`src/rtl/bit_fill_if.sv`:
```
// rtl/bit_fill_if.sv - go/done request and result bundle for bit_fill
interface bit_fill_if #(
    parameter int WIDTH = 8
) ();
    logic                         go;
    logic [$clog2(WIDTH+1)-1:0]   in;
    logic [WIDTH-1:0]             out;
    logic                         done;

    modport master (output go, output in, input out, input done);
    modport slave  (input go, input in, output out, output done);
endinterface

```
`src/rtl/bit_fill.sv`:
```
// rtl/bit_fill.sv - sequential k-ones word generator, one bit shifted in per cycle
module bit_fill #(
    parameter int WIDTH = 8
) (
    input  logic        clk,
    input  logic        rst_n,
    bit_fill_if.slave   bus
);
    localparam int CW = $clog2(WIDTH + 1);

    typedef enum logic [1:0] {START, COMPUTE, DONE} state_t;

    state_t              state;
    logic [CW-1:0]       count_r;
    logic [WIDTH-1:0]    n_r;
    logic [WIDTH-1:0]    out_r;
    logic                done_r;
    logic [CW-1:0]       load_count;
    logic [WIDTH-1:0]    n_shift;

    // Requests wider than the word saturate to an all-ones result.
    assign load_count = (bus.in > CW'(WIDTH)) ? CW'(WIDTH) : bus.in;
    assign n_shift    = (n_r << 1) | WIDTH'(1);

    assign bus.out  = out_r;
    assign bus.done = done_r;

    always_ff @(posedge clk or negedge rst_n) begin
        if (!rst_n) begin
            state   <= START;
            count_r <= '0;
            n_r     <= '0;
            out_r   <= '0;
            done_r  <= 1'b0;
        end else begin
            case (state)
                START: begin
                    done_r <= 1'b0;
                    if (bus.go) begin
                        count_r <= load_count;
                        n_r     <= '0;
                        state   <= COMPUTE;
                    end
                end
                COMPUTE: begin
                    if (count_r != '0) begin
                        n_r     <= n_shift;
                        count_r <= count_r - 1'b1;
                    end else begin
                        // out only moves here, so it holds the last result through a new COMPUTE
                        out_r  <= n_r;
                        done_r <= 1'b1;
                        state  <= DONE;
                    end
                end
                DONE: begin
                    if (bus.go) begin
                        count_r <= load_count;
                        n_r     <= '0;
                        done_r  <= 1'b0;
                        state   <= COMPUTE;
                    end
                end
                default: begin
                    state  <= START;
                    done_r <= 1'b0;
                end
            endcase
        end
    end
endmodule

```
`src/flat_wrapper.sv`:
```
// flat-port wrapper written by rule: the top's interface ports become plain ports
module bit_fill_flat 
#(
    parameter int WIDTH = 8
)
  (clk, rst_n, bus_go, bus_in, bus_out, bus_done);
  bit_fill_if #(.WIDTH(WIDTH)) bus_i ();
  input  logic clk;
  input  logic rst_n;
  input wire logic [$bits(bus_i.go)-1:0] bus_go;
  input wire logic [$bits(bus_i.in)-1:0] bus_in;
  output wire logic [$bits(bus_i.out)-1:0] bus_out;
  output wire logic [$bits(bus_i.done)-1:0] bus_done;
  assign bus_i.go = bus_go;
  assign bus_i.in = bus_in;
  assign bus_out = bus_i.out;
  assign bus_done = bus_i.done;
  bit_fill #(.WIDTH(WIDTH)) u_core (.clk(clk), .rst_n(rst_n), .bus(bus_i));
endmodule
```
`config.mk`:
```
export PLATFORM = ihp-sg13g2
export DESIGN_NAME = bit_fill_flat
export DESIGN_NICKNAME = d
export VERILOG_FILES = /design/src/rtl/bit_fill_if.sv /design/src/rtl/bit_fill.sv /design/src/flat_wrapper.sv
export SDC_FILE = /design/constraint.sdc
export NUM_CORES = 1
export LEC_CHECK = 0
export BUFFER_PORTS_ARGS = -buffer_cell sg13g2_buf_1
export CORE_MARGIN = 18
export CORE_UTILIZATION = 45
export CTS_CLUSTER_DIAMETER = 150
export DETAILED_ROUTE_END_ITERATION = 8
export HOLD_SLACK_MARGIN = 0.06
export PLACE_DENSITY = 0.7
export SLEW_MARGIN = 20
export SYNTH_ARGS = -nofsm -noshare
export SYNTH_HDL_FRONTEND = slang
export SYNTH_SLANG_ARGS = --single-unit
```
`constraint.sdc`:
```
create_clock -name clk -period 1.3 [get_ports clk]
set_input_delay 0.065 -clock clk [delete_from_list [all_inputs] [get_ports clk]]
set_output_delay 0.065 -clock clk [all_outputs]
set_load 0.005 [all_outputs]
```
* After elaboration in Yosys (flattened, before gate mapping)
Index checks and enable logic that the tools add are counted.
** Cells by class
- $lt $le $gt $ge :: 1
- Mux-type cells :: 13
- Add/sub/neg operators :: 1
- Bitwise gates (word level) :: 1
- Equality and inequality tests :: 6
- Reductions and logical operators :: 8
** Operators by type and width (number)
- $mux 8 :: 2
- $pmux 8 s2 :: 1
- $mux 4 :: 3
- $pmux 4 s2 :: 1
- $reduce_and 2->1 :: 3
- $gt 4x4->1 const B :: 1
- $mux 2 :: 2
- $ne 2x1->1 const B :: 2
- $ne 2x2->1 const B :: 2
- $pmux 2 s2 :: 1
- $reduce_bool 4->1 :: 1
- $sub 4x1->4 const B :: 1
- $reduce_and 3->1 :: 1
- $eq 2x1->1 const B :: 1
- $eq 2x2->1 const B :: 1
- $logic_not 2->1 :: 1
- $mux 1 :: 2
- $pmux 1 s2 :: 1
- $reduce_bool 2->1 :: 1
- $reduce_or 2->1 :: 1
- $not 1->1 :: 1
** Storage, ports and cells
- Output and inout bits :: 9
- Register bits after elaboration :: 23
- Input port bits :: 7
- Word-level logic and storage cells :: 35

* Logic depth before layout (Yosys ltp)
Gate-level depths: netlist of the first run.
- Depth in word-level cells :: 4
- Gate-level depth with buffers :: 5
- Mapped depth without buffers :: 4

* Least setup slack after synthesis of the first run
Ideal clock, no wire load.
- Kind :: register to register
- Start :: register u_core.count_r[0]
- End :: register u_core.out_r[1] (netlist: u_core.bus.out[1])
- Path slack :: 0.423 ns
- Path buffers :: 1
- Library setup time :: 0.122 ns
- Data arrival time :: 0.755 ns
- Data required time :: 1.178 ns
- Clock period less this slack :: 0.877 ns
- Stages on the path, launching flop included :: 5
- Path through :: dfrbpq_1 > or2_1 > nor4_2 > buf_4 > mux2_1
** Between the ends
- Word-level cells in the longest chain between the ends :: 3
** RTL lines
- from (decl) :: RTL line bit_fill.sv:14 : logic [CW-1:0] count_r;
- from (signal assigned) :: RTL line bit_fill.sv:40 : count_r <= load_count;
- from (signal assigned) :: RTL line bit_fill.sv:48 : count_r <= count_r - 1'b1;
- from (signal assigned) :: RTL line bit_fill.sv:58 : count_r <= load_count;
- $reduce_bool 4->1 :: RTL line bit_fill.sv:46 : if (count_r != '0) begin
- $not 1->1 (no source line)
- $reduce_and 2->1 (no source line)
- to (signal assigned) :: RTL line bit_fill.sv:51 : out_r <= n_r;
- to (decl) :: RTL line bit_fill.sv:16 : logic [WIDTH-1:0] out_r;
No other way between the ends.
A chain may end at the register's enable or synchronous reset.

* Worst setup path after layout of the first run
- Start :: register u_core.count_r[0]
- End :: register u_core.out_r[7] (netlist: u_core.bus.out[7])
Same word-level chain as after synthesis.

==> key figures, run 1 <==
Outcome
  – Outcome: complete, no violations

Final layout
  – # diodes: 0
  – Fillers: 204
  – Multi-input logic area: 648 sq um
  – Area Growth Syn to Fin: 11.7%
  – Layout Nets: 125
  – Sequential cell area: 1130 sq um
  – Share of layout cells above drive strength 1: 0.0855

Synth
  – Dominant cells by area after synthesis: dfrbpq_1, mux2_1, nand2_1
  – Count leader, synth: dfrbpq_1
  – Synth Instances: 89
  – Yosys top cell area share: 0.615
  – Post-synthesis cell area: 1830 sq um
  – FF+latch count, synth: 23
  – Yosys cell types: 25
  – Yosys warns: 1
  – Synth cell count leaders: dfrbpq_1, nand2_1, mux2_1, o21ai_1, nor2_1
  – Register area share after synthesis: 0.615
  – Area leader, netlist: dfrbpq_1
  – Syn_nets: 96
  – Average size of a mapped cell: 20.6 sq um
  – Main synth FF type: dfrbpq_1

CTS
  – Clk Latency, worst-skew pair: 0.21 ns
  – Reg clk slew, reported paths: 0.07 ns
  – Root Driver: buf_2
  – H-tree depth: 2
  – Hold buffers post-CTS: 1
  – Longest Clk Path Bufs: 2
  – Total setup buffers inserted after CTS: 0
  – CTS tree: built
  – CTS buffer count: 5
  – Clk sinks: 23
  – Post-cts gate resize count: 0

Die
  – Die outline area: 9960 sq um
  – Row Count: 16
  – Well Taps: 0
  – Chip width: 99.8 microns
  – Initial Util: 0.478
  – Die height: 99.8 microns
  – # IOs: 16
  – Core ar.: 3830 sq um

Hold path
  – Hold Crit Class: input pin to register
  – Hold EP: u_core.state[1]$_DFFE_PN0P_
  – Hold depth: 4
  – HP Start: bus_go

Critical path
  – Crit path max fanout: 7
  – Worst R2R Setup Slack: 0.25 ns
  – Reg-to-Reg End: u_core.bus.out[7]$_DFFE_PN0P_
  – Startpoint types: register
  – Crit path buffers/inverters: 1
  – Reg-to-Reg Start: u_core.count_r[0]$_DFFE_PN0P_
  – Kind of critical path: register to register
  – CP Cell Sequence: or2_1, nor4_2, buf_1, mux2_1
  – CP peak stage delay: 0.24 ns
  – Endpoint type of the worst setup path: register
  – CP top delay family: simple AND/OR/NAND/NOR gates
  – Critical path's slowest cell: dfrbpq_1
  – CP arrival: 1.14 ns
  – Worst Path Required: 1.39 ns
  – Worst reg2reg path depth: 4

Power
  – Internal power: 1.75 mW
  – Maximum VDD drop: 5.92 mV
  – Clock Power Share: 0.096
  – P_leak: 123 nW
  – Sw power: 0.628 mW
  – Combinational share of power: 0.279
  – PD cells: 1160 nW/um^2
  – Seq pwr share: 0.625
  – Switching share of power: 0.263

STA
  – Final slew viol count: 0
  – Hold Vio Cnt, Final: 0
  – Post-route setup TNS: 0 ns
  – Tightest Pin Transition: 0.241 ns
  – Final setup violation count: 0
  – Clock Skews: 0.00801 ns
  – WHS: 0.0853 ns
  – Worst rel slew slack: 0.904
  – Max-fanout violation count: 0
  – Post-route clock period utilization: 0.807
  – Unrepaired setup endpoints after global routing: no
  – Maximum clock frequency: 0.953 GHz
  – Fin crit period: 1.05 ns

Route
  – Residual DRC: 0
  – WL/cell: 24.3 microns
  – DR vias: 682
  – Routed Antenna Nets: 0
  – Router iterations before antenna repair: 4
  – Drt via density: 5.83
  – Drt initial violations: 37
  – Post-Route WL: 2840 microns

Placed design
  – Port Buffers: 15
  – Dpl hpwl: 2150 microns
  – GP Congestion: 0.453

Global routing
  – Largest net degree at the start of global routing: 9
  – Total global-route track usage: 0.0460
  – Antenna violations before repair: 0
  – Final global-route overflow total: 0
  – First-pass GRT wire length: 4550 microns
  – Vias in the first global route: 698

Job
  – Max Cap Viol: 0
==> power by group through the flow <==
stage	registers (mW)	clock network (mW)	logic [mW]
2_1_floorplan	1.48	0	0.533
3_5_place_dp	1.51	0	0.666
3_3_place_gp	1.50	0	0.643
5_1_grt	1.51	0.265	0.752
6_report	1.49	0.228	0.665
4_1_cts	1.49	0.233	0.672
==> cell usage in the layout (no fill, tap or decap), drive strengths merged <==
master       count
or2              1
mux2            10
dlygate4sd3      3
dfrbpq          23
nand2           15
a221oi           1
nor2             7
nor2b            1
or3              1
nand3            1
inv              3
nor4             1
buf             27
o21ai            9
and2             1
a21oi            5
nor3             2
a22oi            1
nand2b           4
a21o             1
==> layout make-up <==
| class | count | area share |
|---|---|---|
| clock buffers | 5 | 0.0222 |
| repair buffers | 25 | 0.102 |
| flip-flops and latches | 23 | 0.551 |
| multi-input cells | 61 | 0.317 |
| inverters | 2 | 0.00532 |
| clock inverters | 1 | 0.00266 |
==> state kept, by name, summed over array words and instances (netlist names) <==
name / flops
u_core.count_r: 4
u_core.n_r: 8
u_core.bus.done: 1
u_core.state: 2
u_core.bus.out: 8
==> routing by layer <==
metal,vias to the layer above,share of wire,wire [microns],GRT usage
Metal5,-,0,0,0
Metal4,0,0.016,45,0
Metal3,8,0.38,1090,0.0566
Metal2,296,0.60,1710,0.138
Metal1,378,-,-,-
==> tightest hold or removal path: cells and delay by family <==
kind	cells	cell delay (ns)
buffers and inverters	1	0.06
AND/OR/NAND/NOR	3	0.14
==> cell families after synthesis <==
group	count (synthesis)	synth area share
compound gates	17	0.0931
buf+inv	5	0.0307
flops	23	0.615
mux	10	0.100
simple gates	34	0.161
==> metrics by stage <==
step	cell area [sq um]	utilization	cells	setup WS, ns	power [mW]
floorplan	1830	-	89	0.423	2.02
global placement	1950	0.508	108	0.313	2.15
detailed placement	1950	0.508	108	0.262	2.18
CTS	2010	0.525	115	0.228	2.40
global route	2040	0.534	117	0.154	2.53
finish	2040	0.534	117	0.250	2.38
==> worst max-delay path by stage <==
stage,slack (ns),start,depth (start not counted),end
6_report,0.25,u_core.count_r[0]$_DFFE_PN0P_,4,u_core.bus.out[7]$_DFFE_PN0P_
5_1_grt,0.15,u_core.count_r[0]$_DFFE_PN0P_,4,u_core.bus.out[7]$_DFFE_PN0P_
4_1_cts,0.23,u_core.count_r[0]$_DFFE_PN0P_,4,u_core.bus.out[7]$_DFFE_PN0P_
3_5_place_dp,0.26,u_core.count_r[0]$_DFFE_PN0P_,4,u_core.bus.out[7]$_DFFE_PN0P_
3_3_place_gp,0.31,u_core.count_r[0]$_DFFE_PN0P_,4,u_core.bus.out[7]$_DFFE_PN0P_
2_1_floorplan,0.42,u_core.count_r[0]$_DFFE_PN0P_,4,u_core.bus.out[1]$_DFFE_PN0P_
Note: power is estimated with default switching activity, not from simulation.
==> run 2, diff against run 1 <==
Clock period 1.3 ns to 1.1 ns, I/O delays scaled along.
==> run 2 against run 1 <==
  * Utilization is 0.47 points higher
  * Global-route usage is essentially flat
  * Total power rose by 19%
  * Setup slack lost 0.16 ns
  * Clock skew about the same
  * Critical path depth unchanged
==> key figures, run 2 (synthesized netlist as in run 1, its figures left out) <==
Global routing
  – First-pass GRT wire length: 4540 microns (was 4550 microns)
  – Final global-route overflow total: 0 (unchanged)
  – Antenna violations before repair: 0 (unchanged)
  – Total global-route track usage: 0.0459 (was 0.0460)
  – Largest net degree at the start of global routing: 9 (unchanged)
  – Vias in the first global route: 708 (was 698)

CTS
  – Clk sinks: 23 (unchanged)
  – CTS buffer count: 5 (unchanged)
  – H-tree depth: 2 (unchanged)
  – Clk Latency, worst-skew pair: 0.21 ns (about the same)
  – CTS tree: built (unchanged)
  – Root Driver: buf_2 (unchanged)
  – Reg clk slew, reported paths: 0.07 ns (about the same)
  – Longest Clk Path Bufs: 2 (unchanged)

STA
  – Unrepaired setup endpoints after global routing: no (unchanged)
  – Final slew viol count: 0 (unchanged)
  – Final setup violation count: 0 (unchanged)
  – Max-fanout violation count: 0 (unchanged)
  – Post-route setup TNS: 0 ns (unchanged)
  – Fin crit period: 1.01 ns (was 1.05 ns)
  – Hold Vio Cnt, Final: 0 (unchanged)
  – Post-route clock period utilization: 0.920 (was 0.807)
  – Tightest Pin Transition: 0.242 ns (was 0.241 ns)
  – Maximum clock frequency: 0.989 GHz (was 0.953 GHz)
  – Worst rel slew slack: 0.903 (was 0.904)
  – Clock Skews: 0.00772 ns (was 0.00801 ns)

Route
  – Drt initial violations: 25 (was 37)
  – DR vias: 703 (was 682)
  – Post-Route WL: 2860 microns (was 2840 microns)
  – DRT Metal2 WL: 1690 microns (was 1710 microns)
  – WL/cell: 24.1 microns (was 24.3 microns)
  – Drt via density: 5.91 (was 5.83)
  – Routed wl Metal4: 99 microns (was 45 microns)
  – Router iterations before antenna repair: 4 (unchanged)
  – Residual DRC: 0 (unchanged)
  – WL Metal3: 1080 microns (was 1090 microns)
  – Routed Antenna Nets: 0 (unchanged)

Power
  – P_leak: 122 nW (was 123 nW)
  – PD cells: 1380 nW/um^2 (was 1160 nW/um^2)
  – Maximum VDD drop: 7.18 mV (was 5.92 mV)
  – Final Power: 2.84 mW (was 2.38 mW)

Job
  – Max Cap Viol: 0 (unchanged)

Placed design
  – Dpl hpwl: 2150 microns (unchanged)
  – GP Congestion: 0.453 (unchanged)
  – Port Buffers: 15 (unchanged)

Final layout
  – Fillers: 202 (was 204)
  – Layout Nets: 127 (was 125)
  – # diodes: 0 (unchanged)
  – Share of layout cells above drive strength 1: 0.101 (was 0.0855)
  – Commonest non-fill, non-tap cells in the layout: dfrbpq_1, buf_1, nand2_1 (unchanged)
  – Most common cell after layout, fill and taps aside: dfrbpq_1 (unchanged)
  – Area Growth Syn to Fin: 12.7% (was 11.7%)

Outcome
  – Outcome: complete, no violations (unchanged)

Critical path
  – CP top delay family: simple AND/OR/NAND/NOR gates (unchanged)
  – Kind of critical path: register to register (unchanged)
  – CP Cell Sequence: or2_1, nor4_2, buf_2, mux2_1 (was or2_1, nor4_2, buf_1, mux2_1)
  – Crit path max fanout: 7 (unchanged)
  – Crit path buffers/inverters: 1 (unchanged)
  – Worst reg2reg path depth: 4 (unchanged)
  – Worst R2R Setup Slack: 0.09 ns (was 0.25 ns)
  – Endpoint type of the worst setup path: register (unchanged)
  – Reg-to-Reg End: u_core.bus.out[7]$_DFFE_PN0P_ (unchanged)
  – Startpoint types: register (unchanged)
  – CP peak stage delay: 0.24 ns (about the same)
  – Reg-to-Reg Start: u_core.count_r[0]$_DFFE_PN0P_ (unchanged)
  – Critical path's slowest cell: dfrbpq_1 (unchanged)
  – CP arrival: 1.10 ns (was 1.14 ns)
  – Worst Path Required: 1.19 ns (was 1.39 ns)

Die
  – Die height: 99.8 microns (unchanged)
  – # IOs: 16 (unchanged)
  – Row Count: 16 (unchanged)
  – Initial Util: 0.478 (unchanged)
  – Core ar.: 3830 sq um (unchanged)
  – Die outline area: 9960 sq um (unchanged)
  – Well Taps: 0 (unchanged)
  – Chip width: 99.8 microns (unchanged)

Hold path
  – Hold Crit Class: input pin to register (unchanged)
  – Hold EP: u_core.state[1]$_DFFE_PN0P_ (unchanged)
  – HP Start: bus_go (unchanged)
  – Hold depth: 4 (unchanged)
-- run 2: cell types whose count changed in the layout (fill, tap and decap cells not counted) --
cell,previous run,this run
buf_2,5,7
-- run 2: routing by layer --
| metal | vias up | global-route usage | share of wire |
|---|---|---|---|
| Metal4 | 0 | 0 | 0.035 |
| Metal5 | - | 0 | 0 |
| Metal3 | 16 | 0.0562 | 0.38 |
| Metal1 | 382 | - | - |
| Metal2 | 305 | 0.138 | 0.59 |
-- run 2: what timing repair did --
| item | CTS | global route |
|---|---|---|
| endpoints found under the setup margin | 0 | 13 |
| gates resized for setup | 0 | 2 |
| hold buffers | 3 | 0 |
| hold endpoints to repair | 3 | 0 |
| setup buffers | 0 | 2 |
-- run 2: final cells by class --
cell class / count / area [sq um] / share of cell area
multi-input cells: 61 / 648 / 0.314
repair buffers: 27 / 227 / 0.110
flip-flops and latches: 23 / 1130 / 0.546
inverters: 2 / 10.9 / 0.00528
clock buffers: 5 / 45.4 / 0.0220
clock inverters: 1 / 5.44 / 0.00264
-- run 2: worst max-delay path by stage --
stage	from	endpoint	depth (start not counted)
final	u_core.count_r[0]$_DFFE_PN0P_	u_core.bus.out[7]$_DFFE_PN0P_	4
after global routing	u_core.count_r[0]$_DFFE_PN0P_	u_core.bus.out[7]$_DFFE_PN0P_	4
after CTS	u_core.count_r[0]$_DFFE_PN0P_	u_core.bus.out[7]$_DFFE_PN0P_	4
after detailed placement	u_core.count_r[0]$_DFFE_PN0P_	u_core.bus.out[7]$_DFFE_PN0P_	4
after global placement	u_core.count_r[0]$_DFFE_PN0P_	u_core.bus.out[7]$_DFFE_PN0P_	4
after floorplan	u_core.count_r[0]$_DFFE_PN0P_	u_core.bus.out[1]$_DFFE_PN0P_	4
-- run 2: worst register-to-register path: cells and delay by family (launching register included) --
kind / cells / stage delay (ns)
DFF: 1 / 0.24
buffers and inverters: 1 / 0.16
and+or+nand+nor: 2 / 0.32
muxes: 1 / 0.17
-- run 2: report_power, final --
| group | switching [mW] | internal [mW] |
|---|---|---|
| sequential | 0.146 | 1.61 |
| combinational | 0.426 | 0.389 |
| clock | 0.173 | 0.0936 |
| total | 0.745 | 2.10 |
-- run 2: metrics by stage --
| stage | utilization | worst slack [ns] | instances | hold slack, ns | cell area [sq um] |
|---|---|---|---|---|---|
| 2_1_floorplan | - | 0.223 | 89 | 0.152 | 1830 |
| 3_3_place_gp | 0.508 | 0.113 | 108 | 0.257 | 1950 |
| 3_5_place_dp | 0.508 | 0.0616 | 108 | 0.258 | 1950 |
| 4_1_cts | 0.534 | 0.0281 | 117 | 0.0705 | 2040 |
| 5_1_grt | 0.538 | 0.00334 | 119 | 0.0670 | 2060 |
| 6_report | 0.538 | 0.0885 | 119 | 0.0740 | 2060 |
==> run 3, diff against run 2 <==
Settings changed: CORE_AREA set to 18 18 81 84, CORE_MARGIN 18 to not set, CORE_UTILIZATION 45 to not set, DIE_AREA set to 0 0 99 102, PLACE_DENSITY 0.7 to 0.73.
==> run 3 against run 2 <==
  * Utilization down 3.2 points
  * Maximum frequency up 0.92%
  * Total power down 0.79%
  * Critical endpoint is now u_core.bus.out[4]$_DFFE_PN0P_
  * Sequential power about the same
  * Critical path type unchanged
  * Highest routed layer unchanged
  * Sequential share of layout area up 0.93 points
==> key figures, run 3 (synthesized netlist as in run 1, its figures left out) <==
Outcome
  – Outcome: complete, no violations (unchanged)

Power
  – Sw power: 0.728 mW (was 0.745 mW)
  – Internal power: 2.09 mW (was 2.10 mW)
  – Clock Power Share: 0.090 (was 0.094)
  – Seq pwr share: 0.624 (was 0.619)
  – Combinational share of power: 0.286 (was 0.287)
  – Switching share of power: 0.258 (was 0.262)
  – Maximum VDD drop: 9.61 mV (was 7.18 mV)
  – PD cells: 1390 nW/um^2 (was 1380 nW/um^2)
  – P_leak: 134 nW (was 122 nW)

Die
  – Die outline area: 10,100 sq um (was 9960 sq um)
  – Chip width: 99 microns (was 99.8 microns)
  – Initial Util: 0.457 (was 0.478)
  – Row Count: 17 (was 16)
  – Die height: 102 microns (was 99.8 microns)
  – Well Taps: 0 (unchanged)
  – # IOs: 16 (unchanged)
  – Core ar.: 4010 sq um (was 3830 sq um)

Critical path
  – Kind of critical path: register to register (unchanged)
  – Worst Path Required: 1.18 ns (was 1.19 ns)
  – Endpoint type of the worst setup path: register (unchanged)
  – CP Cell Sequence: or2_1, nor4_2, buf_2, mux2_1 (unchanged)
  – Startpoint types: register (unchanged)
  – Crit path buffers/inverters: 1 (unchanged)
  – Crit path max fanout: 7 (unchanged)
  – CP arrival: 1.08 ns (was 1.10 ns)
  – CP top delay family: simple AND/OR/NAND/NOR gates (unchanged)
  – Critical path's slowest cell: dfrbpq_1 (unchanged)
  – CP peak stage delay: 0.24 ns (about the same)

Hold path
  – Hold Crit Class: input pin to register (unchanged)

Global routing
  – Total global-route track usage: 0.0396 (was 0.0459)
  – Antenna violations before repair: 0 (unchanged)
  – Largest net degree at the start of global routing: 9 (unchanged)
  – First-pass GRT wire length: 4260 microns (was 4540 microns)
  – Final global-route overflow total: 0 (unchanged)
  – Vias in the first global route: 700 (was 708)

STA
  – Clock Skews: 0.00677 ns (was 0.00772 ns)
  – Final WS setup: 0.0977 ns (was 0.0885 ns)
  – Tightest Pin Transition: 0.227 ns (was 0.242 ns)
  – Hold Vio Cnt, Final: 0 (unchanged)
  – Post-route clock period utilization: 0.911 (was 0.920)
  – WHS: 0.0793 ns (was 0.0740 ns)
  – Worst rel slew slack: 0.909 (was 0.903)
  – Final setup violation count: 0 (unchanged)
  – Fin crit period: 1.00 ns (was 1.01 ns)
  – Post-route setup TNS: 0 ns (unchanged)
  – Max-fanout violation count: 0 (unchanged)
  – Maximum clock frequency: 0.998 GHz (was 0.989 GHz)
  – Unrepaired setup endpoints after global routing: no (unchanged)
  – Final slew viol count: 0 (unchanged)

Route
  – Residual DRC: 0 (unchanged)
  – Router iterations before antenna repair: 4 (unchanged)
  – DRT Metal2 WL: 1310 microns (was 1690 microns)
  – WL/cell: 22.5 microns (was 24.1 microns)
  – DR vias: 716 (was 703)
  – Post-Route WL: 2630 microns (was 2860 microns)
  – Drt initial violations: 83 (was 25)
  – Routed Antenna Nets: 0 (unchanged)
  – Routed wl Metal4: 92 microns (was 99 microns)
  – Drt via density: 6.12 (was 5.91)
  – WL Metal3: 1230 microns (was 1080 microns)

CTS
  – Longest Clk Path Bufs: 2 (unchanged)
  – Clk sinks: 23 (unchanged)
  – Hold buffers post-CTS: 1 (was 3)
  – Root Driver: buf_2 (unchanged)
  – H-tree depth: 2 (unchanged)
  – CTS tree: built (unchanged)
  – Total setup buffers inserted after CTS: 0 (unchanged)
  – Post-cts gate resize count: 0 (unchanged)
  – CTS buffer count: 5 (unchanged)
  – Clk Latency, worst-skew pair: 0.19 ns (was 0.21 ns)
  – Reg clk slew, reported paths: 0.07 ns (about the same)

Placed design
  – Port Buffers: 15 (unchanged)
  – Placement Cell Area: 1960 sq um (was 1950 sq um)
  – Placed instance count: 110 (was 108)
  – Place WS: 0.116 ns (was 0.0616 ns)
  – Dpl hpwl: 2130 microns (was 2150 microns)
  – GP Congestion: 0.470 (was 0.453)

Final layout
  – Layout Nets: 125 (was 127)
  – Share of layout cells above drive strength 1: 0.0940 (was 0.101)
  – Final instance area: 2030 sq um (was 2060 sq um)
  – Area Growth Syn to Fin: 10.8% (was 12.7%)
  – # diodes: 0 (unchanged)
  – Post-Layout Cell Count: 117 (was 119)
  – Commonest non-fill, non-tap cells in the layout: buf_1, dfrbpq_1, nand2_1 (was dfrbpq_1, buf_1, nand2_1)

Job
  – Max Cap Viol: 0 (unchanged)
[run 3: changes by cell type in the layout (fill, tap and decap cells not counted)]
cell,delta
buf_2,-1
dlygate4sd3_1,-2
buf_1,+1
[run 3: worst register-to-register path, stage by stage (launching register included)]
cell      delay [ns]
dfrbpq_1        0.24
or2_1           0.16
nor4_2          0.14
buf_2           0.18
mux2_1          0.18
[run 3: cell type report]
cell class	count	area, sq um
clock inverters	1	5.44
flip-flops and latches	23	1130
clock buffers	5	45.4
inverters	2	10.9
repair buffers	25	192
multi-input cells	61	648
fillers	225	1980
[run 3: per-layer routing]
metal   vias to the layer above  GRT usage  share of wire
Metal4                        0          0          0.035
Metal2                      314     0.0945           0.50
Metal5                        -          0              0
Metal1                      377          -              -
Metal3                       25     0.0665           0.47
[run 3: per-stage QoR]
step,utilization,power [mW]
after detailed placement,0.489,2.59
final,0.506,2.82
after floorplan,-,2.38
after global routing,0.506,2.99
after global placement,0.489,2.54
after CTS,0.506,2.84
[run 3: worst paths after layout]
| kind | depth (start not counted) | from | slack (ns) | to |
|---|---|---|---|---|
| setup / recovery | 4 | u_core.count_r[0]$_DFFE_PN0P_ | 0.1 | u_core.bus.out[4]$_DFFE_PN0P_ |
| hold / removal | 3 | bus_in[1] | 0.08 | u_core.count_r[1]$_DFFE_PN0P_ |
| setup reg to reg | 4 | u_core.count_r[0]$_DFFE_PN0P_ | 0.1 | u_core.bus.out[4]$_DFFE_PN0P_ |
| hold reg to reg | 2 | u_core.n_r[4]$_DFFE_PN0P_ | 0.31 | u_core.n_r[5]$_DFFE_PN0P_ |
| max in group asynchronous | 2 | rst_n | 0.69 | u_core.count_r[0]$_DFFE_PN0P_ |
| min in group asynchronous | 1 | rst_n | 0.12 | u_core.count_r[3]$_DFFE_PN0P_ |
[run 3: power by group through the flow]
stage               Sequential, mW  Combinational (mW)  Clock (mW)
floorplan                     1.75               0.630           0
global placement              1.78               0.769           0
detailed placement            1.78               0.809           0
CTS                           1.76               0.814       0.267
global route                  1.78               0.905       0.300
finish                        1.76               0.805       0.254
